**config.mk**
```make
export PLATFORM = ihp-sg13g2
export DESIGN_NAME = mem_refill_arbiter
export DESIGN_NICKNAME = d
export VERILOG_FILES = /design/src/rtl/mem_refill_arbiter.sv
export SDC_FILE = /design/constraint.sdc
export NUM_CORES = 1
export LEC_CHECK = 0
export BUFFER_PORTS_ARGS = -buffer_cell sg13g2_buf_2
export CAP_MARGIN = 20
export CORE_ASPECT_RATIO = 0.7
export CORE_MARGIN = 17
export CORE_UTILIZATION = 47
export CTS_BUF_LIST = sg13g2_buf_8
export DETAILED_ROUTE_END_ITERATION = 10
export GPL_TIMING_DRIVEN = 0
export PLACE_DENSITY = 0.79
export SYNTH_ARGS = -nofsm -noshare
export SYNTH_HDL_FRONTEND = slang
export SYNTH_SLANG_ARGS = --single-unit
```
**constraint.sdc**
```tcl
create_clock -name clk -period 1.05 [get_ports clk]
set_input_delay 0.105 -clock clk [delete_from_list [all_inputs] [get_ports clk]]
set_output_delay 0.105 -clock clk [all_outputs]
set_load 0.03 [all_outputs]
```
**src/rtl/mem_refill_arbiter.sv**
```systemverilog
// Arbitrates one 128-bit main-memory port between I-cache line refills and MEM-stage data accesses.
// Define MEMARB_STATS_EN to add the ofill_cnt / ostall_cnt statistics outputs.
module mem_refill_arbiter #(
    parameter int unsigned MAX_WAIT = 255,
    parameter int unsigned WAIT_W   = 8
) (
    input  logic         clk,
    input  logic         rstn,
    input  logic         icache_miss,
    input  logic [31:0]  icache_addr,
    input  logic         dmem_req,
    input  logic         dmem_we,
    input  logic [31:0]  dmem_addr,
    input  logic [31:0]  dmem_wdata,
    output logic [31:0]  mem_addr,
    output logic         mem_rd,
    output logic         mem_wr,
    output logic [31:0]  mem_wdata,
    output logic [3:0]   mem_wmask,
    input  logic [127:0] mem_rdata,
    input  logic         mem_ready,
    output logic [127:0] oline,
    output logic         oline_valid,
    output logic [31:0]  odmem_rdata,
    output logic         odmem_done,
    output logic         oupdatepc,
`ifdef MEMARB_STATS_EN
    output logic [31:0]  ofill_cnt,
    output logic [31:0]  ostall_cnt,
`endif
    output logic         oerr
);

    typedef enum logic [2:0] {IDLE, IFILL, DACC, IRESP, DRESP} state_t;
    typedef enum logic {GRANT_INSTR, GRANT_DATA} grant_t;

    localparam logic [WAIT_W-1:0] WAIT_LAST = WAIT_W'(MAX_WAIT - 1);

    state_t            state_q, state_d;
    grant_t            last_grant_q, last_grant_d;
    logic [WAIT_W-1:0] wait_q, wait_d;
    logic [1:0]        word_sel_q, word_sel_d;
    logic              is_store_q, is_store_d;
    logic [31:0]       mem_addr_q, mem_addr_d;
    logic              mem_rd_q, mem_rd_d;
    logic              mem_wr_q, mem_wr_d;
    logic [31:0]       mem_wdata_q, mem_wdata_d;
    logic [3:0]        mem_wmask_q, mem_wmask_d;
    logic [127:0]      oline_q, oline_d;
    logic              oline_valid_q, oline_valid_d;
    logic [31:0]       odmem_rdata_q, odmem_rdata_d;
    logic              odmem_done_q, odmem_done_d;
    logic              oerr_q, oerr_d;

    logic              grant_data;
    logic              timeout;
    logic [31:0]       ready_word;

    // Low address bits are implied by line alignment and word alignment.
    logic unused_addr_bits;
    assign unused_addr_bits = ^{icache_addr[3:0], dmem_addr[1:0]};

    always_comb begin
        ready_word = mem_rdata[31:0];
        case (word_sel_q)
            2'd1:    ready_word = mem_rdata[63:32];
            2'd2:    ready_word = mem_rdata[95:64];
            2'd3:    ready_word = mem_rdata[127:96];
            default: ready_word = mem_rdata[31:0];
        endcase
    end

    always_comb begin
        // NOTE: every _d gets a default before the case, so no path can infer a latch.
        state_d       = state_q;
        last_grant_d  = last_grant_q;
        wait_d        = wait_q;
        word_sel_d    = word_sel_q;
        is_store_d    = is_store_q;
        mem_addr_d    = mem_addr_q;
        mem_rd_d      = mem_rd_q;
        mem_wr_d      = mem_wr_q;
        mem_wdata_d   = mem_wdata_q;
        mem_wmask_d   = mem_wmask_q;
        oline_d       = oline_q;
        oline_valid_d = 1'b0;
        odmem_rdata_d = odmem_rdata_q;
        odmem_done_d  = 1'b0;
        oerr_d        = oerr_q;

        // Data wins a collision unless it was the last requester served.
        grant_data = dmem_req && (!icache_miss || last_grant_q == GRANT_INSTR);
        timeout    = (wait_q == WAIT_LAST);

        case (state_q)
            IDLE: begin
                wait_d = '0;
                if (grant_data) begin
                    state_d      = DACC;
                    last_grant_d = GRANT_DATA;
                    mem_addr_d   = {dmem_addr[31:4], 4'b0000};
                    word_sel_d   = dmem_addr[3:2];
                    is_store_d   = dmem_we;
                    mem_rd_d     = !dmem_we;
                    mem_wr_d     = dmem_we;
                    if (dmem_we) begin
                        mem_wdata_d = dmem_wdata;
                        mem_wmask_d = 4'b0001 << dmem_addr[3:2];
                    end else begin
                        mem_wmask_d = 4'b0000;
                    end
                end else if (icache_miss) begin
                    state_d      = IFILL;
                    last_grant_d = GRANT_INSTR;
                    mem_addr_d   = {icache_addr[31:4], 4'b0000};
                    mem_rd_d     = 1'b1;
                    mem_wr_d     = 1'b0;
                end
            end
            IFILL, DACC: begin
                if (mem_ready || timeout) begin
                    mem_rd_d = 1'b0;
                    mem_wr_d = 1'b0;
                    wait_d   = '0;
                    if (!mem_ready) begin
                        oerr_d = 1'b1;
                    end
                    if (state_q == IFILL) begin
                        state_d       = IRESP;
                        oline_valid_d = 1'b1;
                        oline_d       = mem_ready ? mem_rdata : '0;
                    end else begin
                        state_d      = DRESP;
                        odmem_done_d = 1'b1;
                        if (!mem_ready) begin
                            odmem_rdata_d = '0;
                        end else if (!is_store_q) begin
                            odmem_rdata_d = ready_word;
                        end
                    end
                end else begin
                    wait_d = wait_q + 1'b1;
                end
            end
            IRESP, DRESP: state_d = IDLE;
            default:      state_d = IDLE;
        endcase
    end

    // Fetch may advance only when no refill is pending and any data access is finishing.
    assign oupdatepc = !icache_miss && (state_q == IDLE || state_q == DRESP) &&
                       (!dmem_req || odmem_done_q);

`ifdef MEMARB_STATS_EN
    logic [31:0] fill_cnt_q, fill_cnt_d;
    logic [31:0] stall_cnt_q, stall_cnt_d;

    always_comb begin
        fill_cnt_d  = fill_cnt_q + {31'd0, oline_valid_q};
        stall_cnt_d = stall_cnt_q + {31'd0, (!oupdatepc && icache_miss)};
    end

    assign ofill_cnt  = fill_cnt_q;
    assign ostall_cnt = stall_cnt_q;
`endif

    // NOTE: sequential state uses nonblocking assignments only; reset is sampled on the clock edge.
    always_ff @(posedge clk) begin
        if (!rstn) begin
            state_q       <= IDLE;
            last_grant_q  <= GRANT_INSTR;
            wait_q        <= '0;
            word_sel_q    <= 2'd0;
            is_store_q    <= 1'b0;
            mem_addr_q    <= '0;
            mem_rd_q      <= 1'b0;
            mem_wr_q      <= 1'b0;
            mem_wdata_q   <= '0;
            mem_wmask_q   <= '0;
            oline_q       <= '0;
            oline_valid_q <= 1'b0;
            odmem_rdata_q <= '0;
            odmem_done_q  <= 1'b0;
            oerr_q        <= 1'b0;
`ifdef MEMARB_STATS_EN
            fill_cnt_q    <= '0;
            stall_cnt_q   <= '0;
`endif
        end else begin
            state_q       <= state_d;
            last_grant_q  <= last_grant_d;
            wait_q        <= wait_d;
            word_sel_q    <= word_sel_d;
            is_store_q    <= is_store_d;
            mem_addr_q    <= mem_addr_d;
            mem_rd_q      <= mem_rd_d;
            mem_wr_q      <= mem_wr_d;
            mem_wdata_q   <= mem_wdata_d;
            mem_wmask_q   <= mem_wmask_d;
            oline_q       <= oline_d;
            oline_valid_q <= oline_valid_d;
            odmem_rdata_q <= odmem_rdata_d;
            odmem_done_q  <= odmem_done_d;
            oerr_q        <= oerr_d;
`ifdef MEMARB_STATS_EN
            fill_cnt_q    <= fill_cnt_d;
            stall_cnt_q   <= stall_cnt_d;
`endif
        end
    end

    assign mem_addr    = mem_addr_q;
    assign mem_rd      = mem_rd_q;
    assign mem_wr      = mem_wr_q;
    assign mem_wdata   = mem_wdata_q;
    assign mem_wmask   = mem_wmask_q;
    assign oline       = oline_q;
    assign oline_valid = oline_valid_q;
    assign odmem_rdata = odmem_rdata_q;
    assign odmem_done  = odmem_done_q;
    assign oerr        = oerr_q;

endmodule

```
==> results of run 1 <==
-- power groups by stage --
stage | registers [mW] | clock network, mW | logic (mW)
floorplan | 13.9 | 0 | 1.35
global placement | 13.5 | 0 | 2.81
detailed placement | 13.5 | 0 | 2.97
CTS | 13.4 | 5.34 | 4.09
global route | 13.4 | 5.74 | 4.81
finish | 13.4 | 5.39 | 4.61
-- stage by stage --
step / cells / util
2_1_floorplan: 1449 / -
3_3_place_gp: 1900 / 0.6061
3_5_place_dp: 1991 / 0.6205
4_1_cts: 2204 / 0.7573
5_1_grt: 2230 / 0.7763
6_report: 2230 / 0.7763
-- metal layers --
metal | wire length (um) | GRT usage
Metal5 | 144 | 0
Metal3 | 31790 | 0.2285
Metal2 | 39640 | 0.3870
Metal4 | 7469 | 0.01604
-- cell type report --
cell class                      count  area (um2)
Sequential cell                   244       11970
Fill cell                        1698       10230
Timing Repair Buffer              750        9845
Multi-Input combinational cell    817        8945
Tie cell                          248        1800
Buffer                             95        1756
Clock buffer                       41       967.1
Inverter                           34       185.1
Clock inverter                      1       10.89
-- worst min-delay path by stage --
| stage | endpoint | startpoint | slack [ps] |
|---|---|---|---|
| 6_report | oline[123] | mem_rdata[123] | 30 |
| 3_3_place_gp | oline[81] | mem_rdata[81] | 270 |
| 3_5_place_dp | oline[58] | mem_rdata[58] | 280 |
| 5_1_grt | oline[17] | mem_rdata[17] | 6 |
| 4_1_cts | oline[115] | mem_rdata[115] | 2 |
| 2_1_floorplan | oline[0] | mem_rdata[0] | 200 |
-- sequential cells by signal (all words and copies together) (netlist names), 2 cells and up --
| name | flops |
|---|---|
| odmem_rdata | 32 |
| mem_wmask | 4 |
| state_q | 3 |
| oline | 128 |
| mem_wdata | 32 |
| mem_addr | 28 |
| wait_q | 8 |
| word_sel_q | 2 |
-- what timing repair did --
| item | in CTS | in global routing |
|---|---|---|
| resized for setup | 364 | 92 |
| pin swaps | 133 | 61 |
| endpoints found under the setup margin | 240 | 244 |
| hold buffers | 117 | 1 |
| setup buffers | 63 | 36 |
| endpoints found under the hold margin | 117 | 1 |
-- worst max-delay path, delay by kind of cell (launching register included) --
kind / cells / cell delay [ps]
buffers and inverters: 4 / 420
muxes: 1 / 140
DFF: 1 / 190
and+or+nand+nor: 3 / 530
-- placed cells by master (no fill, tap or decap), types with 36 or more instances in the layout --
master / count
buf_2: 475
nand2_1: 284
tiehi: 244
dfrbpq_1: 233
o21ai_1: 164
dlygate4sd3_1: 118
buf_1: 117
buf_8: 95
buf_16: 67
nor3_2: 58
nand2_2: 46
and2_1: 37
mux2_1: 36
-- cells by family (layout without fill, tap and decap cells) --
| family | after synthesis | in the layout | synth area share |
|---|---|---|---|
| flops | 244 | 244 | 0.5477 |
| xor+xnor | 8 | 8 | 0.005320 |
| mux | 68 | 68 | 0.08579 |
| buf+inv | 140 | 921 | 0.07390 |
| compound gates | 205 | 205 | 0.08621 |
| simple gates | 536 | 536 | 0.2004 |
| other cells | 2 | 248 | 0.0006651 |
==> out/qor.txt, run 1 <==
STATUS
------------------------------------------------------------------------
Outcome ................................................... finished, violations left
Violations in the final reports ........................... negative setup slack

POWER
------------------------------------------------------------------------
Internal portion of total power ...........................     18.46 mW
Clock power share .........................................        0.231
Comb pwr share ............................................        0.197
Peak supply drop ..........................................     10040 uV
Power per cell area ....................................... 659.4 nW/um2
Sequential share of power .................................        0.572
Sw Pwr ....................................................     4.931 mW
Leakage Power .............................................      1020 nW
Switching Fraction ........................................       0.2108
Final Total Pwr ...........................................     23.40 mW

STA
------------------------------------------------------------------------
Fin. Hold Viols ...........................................            0
Max-fanout violation count ................................            0
Least setup slack across all paths after layout ...........    -343.0 ps
Final critical-path share of the clock period .............        1.327
Relative slew margins .....................................       0.8837
Final setup fails .........................................          241
Post-Route Setup TNS ......................................    -53290 ps
Max Clock Skew ............................................     13.78 ps
Fmax ......................................................    717.9 MHz
Worst-margin pin slew .....................................     291.5 ps
Hold Slack ................................................     25.09 ps
Minimum clock period ......................................      1393 ps
Setup repair after global routing missed its margin .......         true
Max Transition Viols Final ................................            0

FLOORPLAN
------------------------------------------------------------------------
Number of placement rows ..................................           47
IO Count ..................................................          464
Vertical die dimension ....................................     214.3 um
Starting utilization of the core area .....................       0.4775
Area inside the core boundary .............................    45710 um2
Die outline area ..........................................    62480 um2
Horizontal extent of the die ..............................     291.6 um
Tap cells .................................................            0

CLOCK NETWORK
------------------------------------------------------------------------
Clk pin slew, worst setup/hold paths ......................        40 ps
Worst skew pair latency ...................................       290 ps
Number of buffers added by the clock tree synthesis step ..           40
Number of levels in the clock H-tree ......................            3
Clk buf depth .............................................            3
CTS root buffer ...........................................        buf_8
TritonCTS Sinks ...........................................          244
CTS tree ..................................................         done

SETUP PATH
------------------------------------------------------------------------
Sort of element at the end of the critical path ...........     register
Endpoint required time on the critical path ...............      1210 ps
Crit Path Category ........................................ register to register
Reg-to-reg slack, setup ...................................      -340 ps
Crit path from ............................................   state_q[1]
Cell-by-cell listing of the critical path ................. buf_8, nor3_2, nand4_1, buf_8, buf_16, buf_16, mux2_1, and2_1
Crit Reg-Reg Endpoint ..................................... mem_wdata[6]
Maximum fanout count along the critical path ..............            8
Register-to-Register Path Depth ...........................            8
Launching point of the worst reg2reg path .................   state_q[1]
Slowest cell on crit path .................................      nand4_1
Critical path capture point ............................... mem_wdata[6]
Arrival time of data at the critical path endpoint ........      1550 ps
Startpoint type of the worst setup path ...................     register
Delay of the slowest cell on the worst path ...............       290 ps

WORST HOLD PATH
------------------------------------------------------------------------
Number of stages on the worst hold path ...................            3
Class of the most critical hold timing path ............... input pin to register

DETAILED ROUTING
------------------------------------------------------------------------
Drt initial violations ....................................         1135
Number of vias per cell after detailed routing ............        5.952
Via Count .................................................        13270
Number of nets still failing antenna checks after routing .            0
Wire length per cell after detailed routing ...............     35.44 um
Wirelength, routed ........................................     79040 um
Final routed DRC violation total ..........................            0
Count of TritonRoute iterations in the first routing pass .            5

GLOBAL ROUTING
------------------------------------------------------------------------
Vias in the first global route ............................        12890
Overall track demand over capacity in global routing ......       0.1530
Global-route wire length before repair ....................    107300 um
Initial antenna violation count ...........................            0
Remaining Overflow, GRT ...................................            0
Pin count of the biggest net entering global routing ......            9

SYNTHESIS
------------------------------------------------------------------------
Synthesized instance count ................................         1203
Total of flip-flops plus latches after synthesis ..........          244
Total standard cell area after synthesis ..................    21830 um2
Number of distinct library cells after synthesis ..........           32
Sequential fraction of the synthesis area .................       0.5477
Mean instance size in the synthesized netlist .............    18.14 um2
Number of warnings issued by yosys ........................            1
List of most frequent post-synthesis cells ................ 330 x nand2_1, 244 x dfrbpq_1, 164 x o21ai_1
Count leader, synth .......................................      nand2_1
Synth top area cells ...................................... dfrbpq_1 55%, nand2_1 11%, o21ai_1 6.8%, mux4_1 5.6%, mux2_1 3.0%
Top-area cell type share of the netlist area ..............       0.5477
Most area-hungry cell type in the Yosys netlist ...........     dfrbpq_1
Main synth FF type ........................................     dfrbpq_1

PLACED DESIGN
------------------------------------------------------------------------
Placed wire-length estimate ...............................     54290 um
RePlAce Congestion ........................................       0.5546
Quantity of I/O buffers inserted on ports .................          451
Post-place instance area ..................................    28360 um2
Pre-CTS worst setup slack .................................    -980.2 ps

FINAL LAYOUT
------------------------------------------------------------------------
Share of layout cells above drive strength 1 ..............       0.3610
Total inserted antenna cells ..............................            0
Final net count ...........................................         2460
Area growth from synthesis to layout ......................       62.57%
Post-route design area ....................................    35480 um2

FLOW RUN
------------------------------------------------------------------------
Number of max-cap violations ..............................            0

Note: power is estimated with default switching activity, not from simulation.
==> inputs of run 2 (changes only) <==
Settings changed: PLACE_DENSITY 0.79 to default, PLACE_DENSITY_LB_ADDON from default to 0.08, RECOVER_POWER from default to 100.
==> run 2 against run 1 <==
The flow still finishes with violations (negative setup slack). Sequential share of layout area rose by 0.76 points. Via count is 7.0% lower. Clock skew down 6.1 ps. Die area is the same. Critical path depth up 3. Maximum frequency rose by 3.7%. First-iteration DRC count down 38%. Critical path type unchanged. Register-to-register slack better by 50 ps. Utilization shrank 1.7 points. Clock power down 0.7%. Total power decreased by 2.0%.
==> out/qor.txt, run 2 (same netlist as run 1, synthesis figures left out) <==
DETAILED ROUTING
----------------------------------------------------------------------------
Number of nets still failing antenna checks after routing .....            0   unchanged
Final routed DRC violation total ..............................            0   unchanged
Via Count .....................................................        12340   -7.0%
Count of TritonRoute iterations in the first routing pass .....            5   unchanged
Wirelength, routed ............................................     71020 um   -10%
Drt initial violations ........................................          700   -38%
Number of vias per cell after detailed routing ................        5.567   -6.5%
Wire length per cell after detailed routing ...................     32.03 um   -9.6%

STA
----------------------------------------------------------------------------
Least setup slack across all paths after layout ...............    -293.4 ps   +49.64 ps
Post-Route Setup TNS ..........................................    -40010 ps   +13280 ps
Max Transition Viols Final ....................................            0   unchanged
Worst-margin pin slew .........................................     257.7 ps   -33.77 ps
Max Clock Skew ................................................     7.712 ps   -6.065 ps
Setup repair after global routing missed its margin ...........         true
Minimum clock period ..........................................      1343 ps   -49.64 ps
Final setup fails .............................................          238   -1.2%
Fin. Hold Viols ...............................................            0   unchanged
Relative slew margins .........................................       0.8972   +0.01347
Final critical-path share of the clock period .................        1.279   -0.04727
Max-fanout violation count ....................................            0   unchanged
Fmax ..........................................................    744.4 MHz   +3.7%
Hold Slack ....................................................     21.57 ps   -3.517 ps

GLOBAL ROUTING
----------------------------------------------------------------------------
Pin count of the biggest net entering global routing ..........            9   unchanged
Vias in the first global route ................................        12220   -5.2%
Global-route wire length before repair ........................     96000 um   -11%
Initial antenna violation count ...............................            0   unchanged
Overall track demand over capacity in global routing ..........       0.1363   -0.01667
Remaining Overflow, GRT .......................................            0   unchanged

FLOORPLAN
----------------------------------------------------------------------------
Horizontal extent of the die ..................................     291.6 um   unchanged
Area inside the core boundary .................................    45710 um2   unchanged
Die outline area ..............................................    62480 um2   unchanged
Starting utilization of the core area .........................       0.4775   unchanged
Number of placement rows ......................................           47   unchanged
IO Count ......................................................          464   unchanged
Vertical die dimension ........................................     214.3 um   unchanged
Tap cells .....................................................            0   unchanged

FINAL LAYOUT
----------------------------------------------------------------------------
Share of layout cells above drive strength 1 ..................       0.2589   -0.1021
Most common cell after layout, fill and taps aside ............        buf_1
Non-Filler Instances ..........................................         2217   -0.58%
Final net count ...............................................         2447   -0.53%
Total inserted antenna cells ..................................            0   unchanged
Area growth from synthesis to layout ..........................       58.92%
Flip-flop count of the largest register after layout ..........          128   unchanged
Fillcell total ................................................         1947   +15%
Top library cells by usage in the layout, fill and taps aside . 335 x buf_1, 258 x nand2_1, 249 x buf_2, 244 x tiehi, 235 x dfrbpq_1

CLOCK NETWORK
----------------------------------------------------------------------------
Number of levels in the clock H-tree ..........................            3   unchanged
Clk pin slew, worst setup/hold paths ..........................        30 ps   about the same
CTS tree ......................................................         done
Number of buffers added by the clock tree synthesis step ......           40   unchanged
CTS root buffer ...............................................        buf_8
TritonCTS Sinks ...............................................          244   unchanged
Clk buf depth .................................................            3   unchanged
Worst skew pair latency .......................................       280 ps   about the same

POWER
----------------------------------------------------------------------------
Leakage Power .................................................      1009 nW   -1.0%
Comb pwr share ................................................        0.184   -0.013
Peak supply drop ..............................................     20040 uV   +100%
Switching Fraction ............................................       0.2052   -0.005523
Sequential share of power .....................................        0.583   +0.011
Clock power share .............................................        0.233   +0.002
Final Total Pwr ...............................................     22.93 mW   -2.0%
Power per cell area ........................................... 661.1 nW/um2   +0.26%
Internal portion of total power ...............................     18.22 mW   -1.3%
Sw Pwr ........................................................     4.706 mW   -4.6%

PLACED DESIGN
----------------------------------------------------------------------------
Instance count after placement with tap cells included ........         1991   unchanged
Placed wire-length estimate ...................................     53790 um   -0.92%
Quantity of I/O buffers inserted on ports .....................          451   unchanged
RePlAce Congestion ............................................       0.5724   +3.2%

SETUP PATH
----------------------------------------------------------------------------
Arrival time of data at the critical path endpoint ............      1470 ps   -80 ps
Startpoint type of the worst setup path .......................     register
Maximum fanout count along the critical path ..................            8   unchanged
Crit Path Category ............................................ register to register
Sort of element at the end of the critical path ...............     register
Endpoint required time on the critical path ...................      1180 ps   -30 ps

WORST HOLD PATH
----------------------------------------------------------------------------
Class of the most critical hold timing path ................... input pin to register

STATUS
----------------------------------------------------------------------------
Violations in the final reports ............................... negative setup slack
Outcome ....................................................... finished, violations left

FLOW RUN
----------------------------------------------------------------------------
Number of max-cap violations ..................................            0   unchanged

==> run 2: changes by cell type in the layout (fill, tap and decap cells not counted), moves of 5 or more <==
cell | previous run | this run
buf_1 | 117 | 335
nor2_1 | 9 | 18
buf_8 | 95 | 100
nor2_2 | 20 | 11
buf_4 | 14 | 8
dlygate4sd3_1 | 118 | 124
nand2_1 | 284 | 258
buf_2 | 475 | 249
buf_16 | 67 | 57
nor3_2 | 58 | 50
nand2_2 | 46 | 72
nor3_1 | 12 | 20
==> run 2: repair_timing <==
item	4_1_cts	5_1_grt
setup buffers	16	54
hold buffers	121	3
pin swaps	9	171
setup endpoints to repair	239	242
gates resized for setup	136	296
endpoints found under the hold margin	121	3
==> run 2: power groups by stage <==
stage                     clock network [mW]  registers (mW)  logic, mW
after floorplan                            0            13.9       1.35
after global placement                     0            13.5       2.81
after detailed placement                   0            13.5       2.96
after CTS                               5.36            13.3       3.48
after global routing                    5.71            13.4       4.44
final                                   5.35            13.4       4.22
==> run 2: final timing paths <==
path	endpoint	slack, ps	start	depth (start not counted)
min	oline[45]	20	mem_rdata[45]	3
max	odmem_rdata[30]	-290	state_q[2]	11
min reg2reg	oline[100]	290	oline[100]	2
max reg2reg	odmem_rdata[30]	-290	state_q[2]	11
==> run 2: stage by stage <==
stage	setup slack, ps	instance area [um2]	utilization
2_1_floorplan	2.495	23610	-
3_3_place_gp	-228.6	27700	0.6061
3_5_place_dp	-893.8	28360	0.6205
4_1_cts	-294.5	32150	0.7034
5_1_grt	-342.0	34690	0.7589
6_report	-293.4	34690	0.7589
==> run 2: routing by layer <==
metal | track usage | vias up | wire length (um)
Metal1 | - | 6037 | -
Metal2 | 0.3346 | 5794 | 36630
Metal5 | 0.0006046 | - | 95
Metal4 | 0.007532 | 8 | 4192
Metal3 | 0.2161 | 504 | 30100
==> run 2: area by class of cell <==
cell class	instances	area (um2)	area share
Tie cell	248	1800	0.05189
Clock inverter	1	10.89	0.0003139
Buffer	100	1954	0.05634
Timing Repair Buffer	732	8854	0.2553
Sequential cell	244	11970	0.3451
Inverter	34	185.1	0.005336
Multi-Input combinational cell	817	8945	0.2579
Clock buffer	41	967.1	0.02788
==> run 2: critical path, cell delays in order, from the launching register on <==
cell and delay (ps):
dfrbpq_1 180, buf_8 80, buf_4 70, buf_8 70, buf_8 70, or2_1 120, nor4_2 170, buf_8 150
buf_16 80, buf_16 70, nand2_2 50, o21ai_1 70
==> inputs of run 3 (changes only) <==
Settings changed: CORE_MARGIN 17 to 30, TNS_END_PERCENT from default to 1.
==> run 3 against run 2 <==
The run still ends with negative setup slack unresolved. Sequential share of layout area up 2.2 points. First-iteration DRC count up 20%. Clock power about the same. Via count down 3.9%. Combinational power down 14%. Critical path depth down 3. Maximum frequency down 0.26%. Design area down 6.0%. Critical path type unchanged. Largest cell class unchanged. Final cell count down 1.9%.
==> out/qor.txt, run 3 (same netlist as run 1, synthesis figures left out) <==
STA
----------------------------------------------------------------------------
Fin. Hold Viols ...............................................            0   unchanged
Least setup slack across all paths after layout ...............    -296.9 ps   -3.466 ps
Worst-margin pin slew .........................................     255.5 ps   -2.196 ps
Max Transition Viols Final ....................................            0   unchanged
Setup repair after global routing missed its margin ...........         true
Fmax ..........................................................    742.5 MHz   -0.26%
Minimum clock period ..........................................      1347 ps   +3.466 ps
Post-Route Setup TNS ..........................................    -30690 ps   +9314 ps
Hold Slack ....................................................     19.03 ps   -2.546 ps
Relative slew margins .........................................       0.8981   about the same
Final setup fails .............................................          225   -5.5%
Final critical-path share of the clock period .................        1.283   +0.003301
Max Clock Skew ................................................     7.222 ps   -0.4903 ps
Max-fanout violation count ....................................            0   unchanged

POWER
----------------------------------------------------------------------------
Clock power share .............................................        0.240   +0.007
Final Total Pwr ...............................................     22.36 mW   -2.5%
Peak supply drop ..............................................     15540 uV   -22%
Sw Pwr ........................................................     4.527 mW   -3.8%
Sequential share of power .....................................        0.597   +0.014
Switching Fraction ............................................       0.2024   -0.002827
Power per cell area ........................................... 685.6 nW/um2   +3.7%
Internal portion of total power ...............................     17.84 mW   -2.1%
Leakage Power .................................................      1070 nW   +6.0%
Comb pwr share ................................................        0.163   -0.021

GLOBAL ROUTING
----------------------------------------------------------------------------
Initial antenna violation count ...............................            0   unchanged
Vias in the first global route ................................        12190   -0.29%
Overall track demand over capacity in global routing ..........       0.1199   -0.01642
Pin count of the biggest net entering global routing ..........            9   unchanged
Global-route wire length before repair ........................    101800 um   +6.0%
Remaining Overflow, GRT .......................................            0   unchanged

FINAL LAYOUT
----------------------------------------------------------------------------
Post-route design area ........................................    32620 um2   -6.0%
Share of layout cells above drive strength 1 ..................       0.1987   -0.06020
Total inserted antenna cells ..................................            0   unchanged
Flip-flop count of the largest register after layout ..........          128   unchanged
Area growth from synthesis to layout ..........................       49.46%
Final net count ...............................................         2404   -1.8%
Top library cells by usage in the layout, fill and taps aside . 319 x nand2_1, 317 x buf_1, 246 x buf_2, 244 x tiehi, 236 x dfrbpq_1
Most common cell after layout, fill and taps aside ............      nand2_1

PLACED DESIGN
----------------------------------------------------------------------------
Placed wire-length estimate ...................................     59130 um   +9.9%
Post-place instance area ......................................    28360 um2   unchanged
Pre-CTS worst setup slack .....................................    -935.8 ps   -42.03 ps
RePlAce Congestion ............................................       0.6142   +7.3%
Quantity of I/O buffers inserted on ports .....................          451   unchanged

SETUP PATH
----------------------------------------------------------------------------
Crit Path Category ............................................ register to register
Startpoint type of the worst setup path .......................     register
Arrival time of data at the critical path endpoint ............      1510 ps   +40 ps
Cell-by-cell listing of the critical path ..................... buf_8, nor3_2, nand4_1, buf_8, buf_16, buf_16, mux2_1, and2_1
Sort of element at the end of the critical path ...............     register
Slowest cell on crit path .....................................      nand4_1
Endpoint required time on the critical path ...................      1210 ps   +30 ps
Maximum fanout count along the critical path ..................            8   unchanged
Delay of the slowest cell on the worst path ...................       260 ps   +80 ps
Reg-to-reg slack, setup .......................................      -300 ps   about the same

DETAILED ROUTING
----------------------------------------------------------------------------
Count of TritonRoute iterations in the first routing pass .....            4   -1
Number of nets still failing antenna checks after routing .....            0   unchanged
Wire length per cell after detailed routing ...................     33.89 um   +5.8%
Via Count .....................................................        11870   -3.9%
Wirelength, routed ............................................     73670 um   +3.7%
Final routed DRC violation total ..............................            0   unchanged
Number of vias per cell after detailed routing ................        5.458   -2.0%
Drt initial violations ........................................          842   +20%

WORST HOLD PATH
----------------------------------------------------------------------------
Class of the most critical hold timing path ................... input pin to register

CLOCK NETWORK
----------------------------------------------------------------------------
Worst skew pair latency .......................................       280 ps   about the same
CTS root buffer ...............................................        buf_8
CTS tree ......................................................         done
Number of levels in the clock H-tree ..........................            3   unchanged
TritonCTS Sinks ...............................................          244   unchanged
Clk buf depth .................................................            3   unchanged
Clk pin slew, worst setup/hold paths ..........................        30 ps   about the same
Number of buffers added by the clock tree synthesis step ......           40   unchanged

FLOORPLAN
----------------------------------------------------------------------------
Die outline area ..............................................    76310 um2   +22%
Number of placement rows ......................................           47   unchanged
Horizontal extent of the die ..................................     317.6 um   +8.9%
Tap cells .....................................................            0   unchanged
IO Count ......................................................          464   unchanged
Area inside the core boundary .................................    45710 um2   unchanged
Starting utilization of the core area .........................       0.4775   unchanged
Vertical die dimension ........................................     240.3 um   +12%

FLOW RUN
----------------------------------------------------------------------------
Number of max-cap violations ..................................            0   unchanged

STATUS
----------------------------------------------------------------------------
Violations in the final reports ............................... negative setup slack
Outcome ....................................................... finished, violations left

-- run 3: cell types whose count changed in the layout (fill, tap and decap cells not counted), moves of 18 or more --
cell | before | now
buf_1 | 335 | 317
nand2_1 | 258 | 319
buf_16 | 57 | 23
nor3_2 | 50 | 7
nor3_1 | 20 | 63
nand2_2 | 72 | 11
-- run 3: power groups by stage --
stage	sequential [mW]	combinational, mW	clock (mW)
final	13.3	3.65	5.37
after detailed placement	13.5	3.00	0
after floorplan	13.9	1.35	0
after CTS	13.3	3.54	5.38
after global placement	13.5	2.85	0
after global routing	13.4	3.90	5.72
-- run 3: final timing paths --
| kind | cells past startpoint | endpoint | start |
|---|---|---|---|
| max | 8 | mem_wdata[27] | state_q[1] |
| min | 3 | oline[20] | mem_rdata[20] |
| max reg2reg | 8 | mem_wdata[27] | state_q[1] |
| min reg2reg | 2 | oline[26] | oline[26] |
-- run 3: worst max-delay path, delay by kind of cell, from the launching register on --
family / cells / cell delay [ps]
buffers and inverters: 4 / 410
DFF: 1 / 190
muxes: 1 / 130
and+or+nand+nor: 3 / 500
-- run 3: layout make-up --
class / instances / area (um2)
inverter: 34 / 185.1
timing repair buffer: 685 / 7744
clock inverter: 1 / 10.89
clock buffer: 41 / 967.1
buffer: 104 / 1575
tie: 248 / 1800
sequential: 244 / 11970
fill: 2182 / 13090
multi-input combinational: 817 / 8370
-- run 3: stage by stage --
stage | util | std cells
after global routing | 0.7136 | 2174
final | 0.7136 | 2174
after floorplan | - | 1449
after CTS | 0.7034 | 2165
after detailed placement | 0.6205 | 1991
after global placement | 0.6061 | 1900
-- run 3: repair_timing --
| item | in CTS | in global routing |
|---|---|---|
| setup endpoints to repair | 241 | 242 |
| cloned | 0 | 0 |
| pin swaps | 13 | 37 |
| endpoints found under the hold margin | 120 | 4 |
| hold buffers | 120 | 4 |
| setup buffers | 12 | 7 |
| gates resized for setup | 148 | 89 |
-- run 3: routing by layer --
metal | routed length (um) | vias up | share of wire | global-route usage
Metal2 | 39430 | 5538 | 0.54 | 0.2970
Metal4 | 3053 | 4 | 0.041 | 0.005565
Metal1 | - | 5952 | - | -
Metal3 | 31150 | 372 | 0.42 | 0.1889
Metal5 | 39 | - | 0.00053 | 0
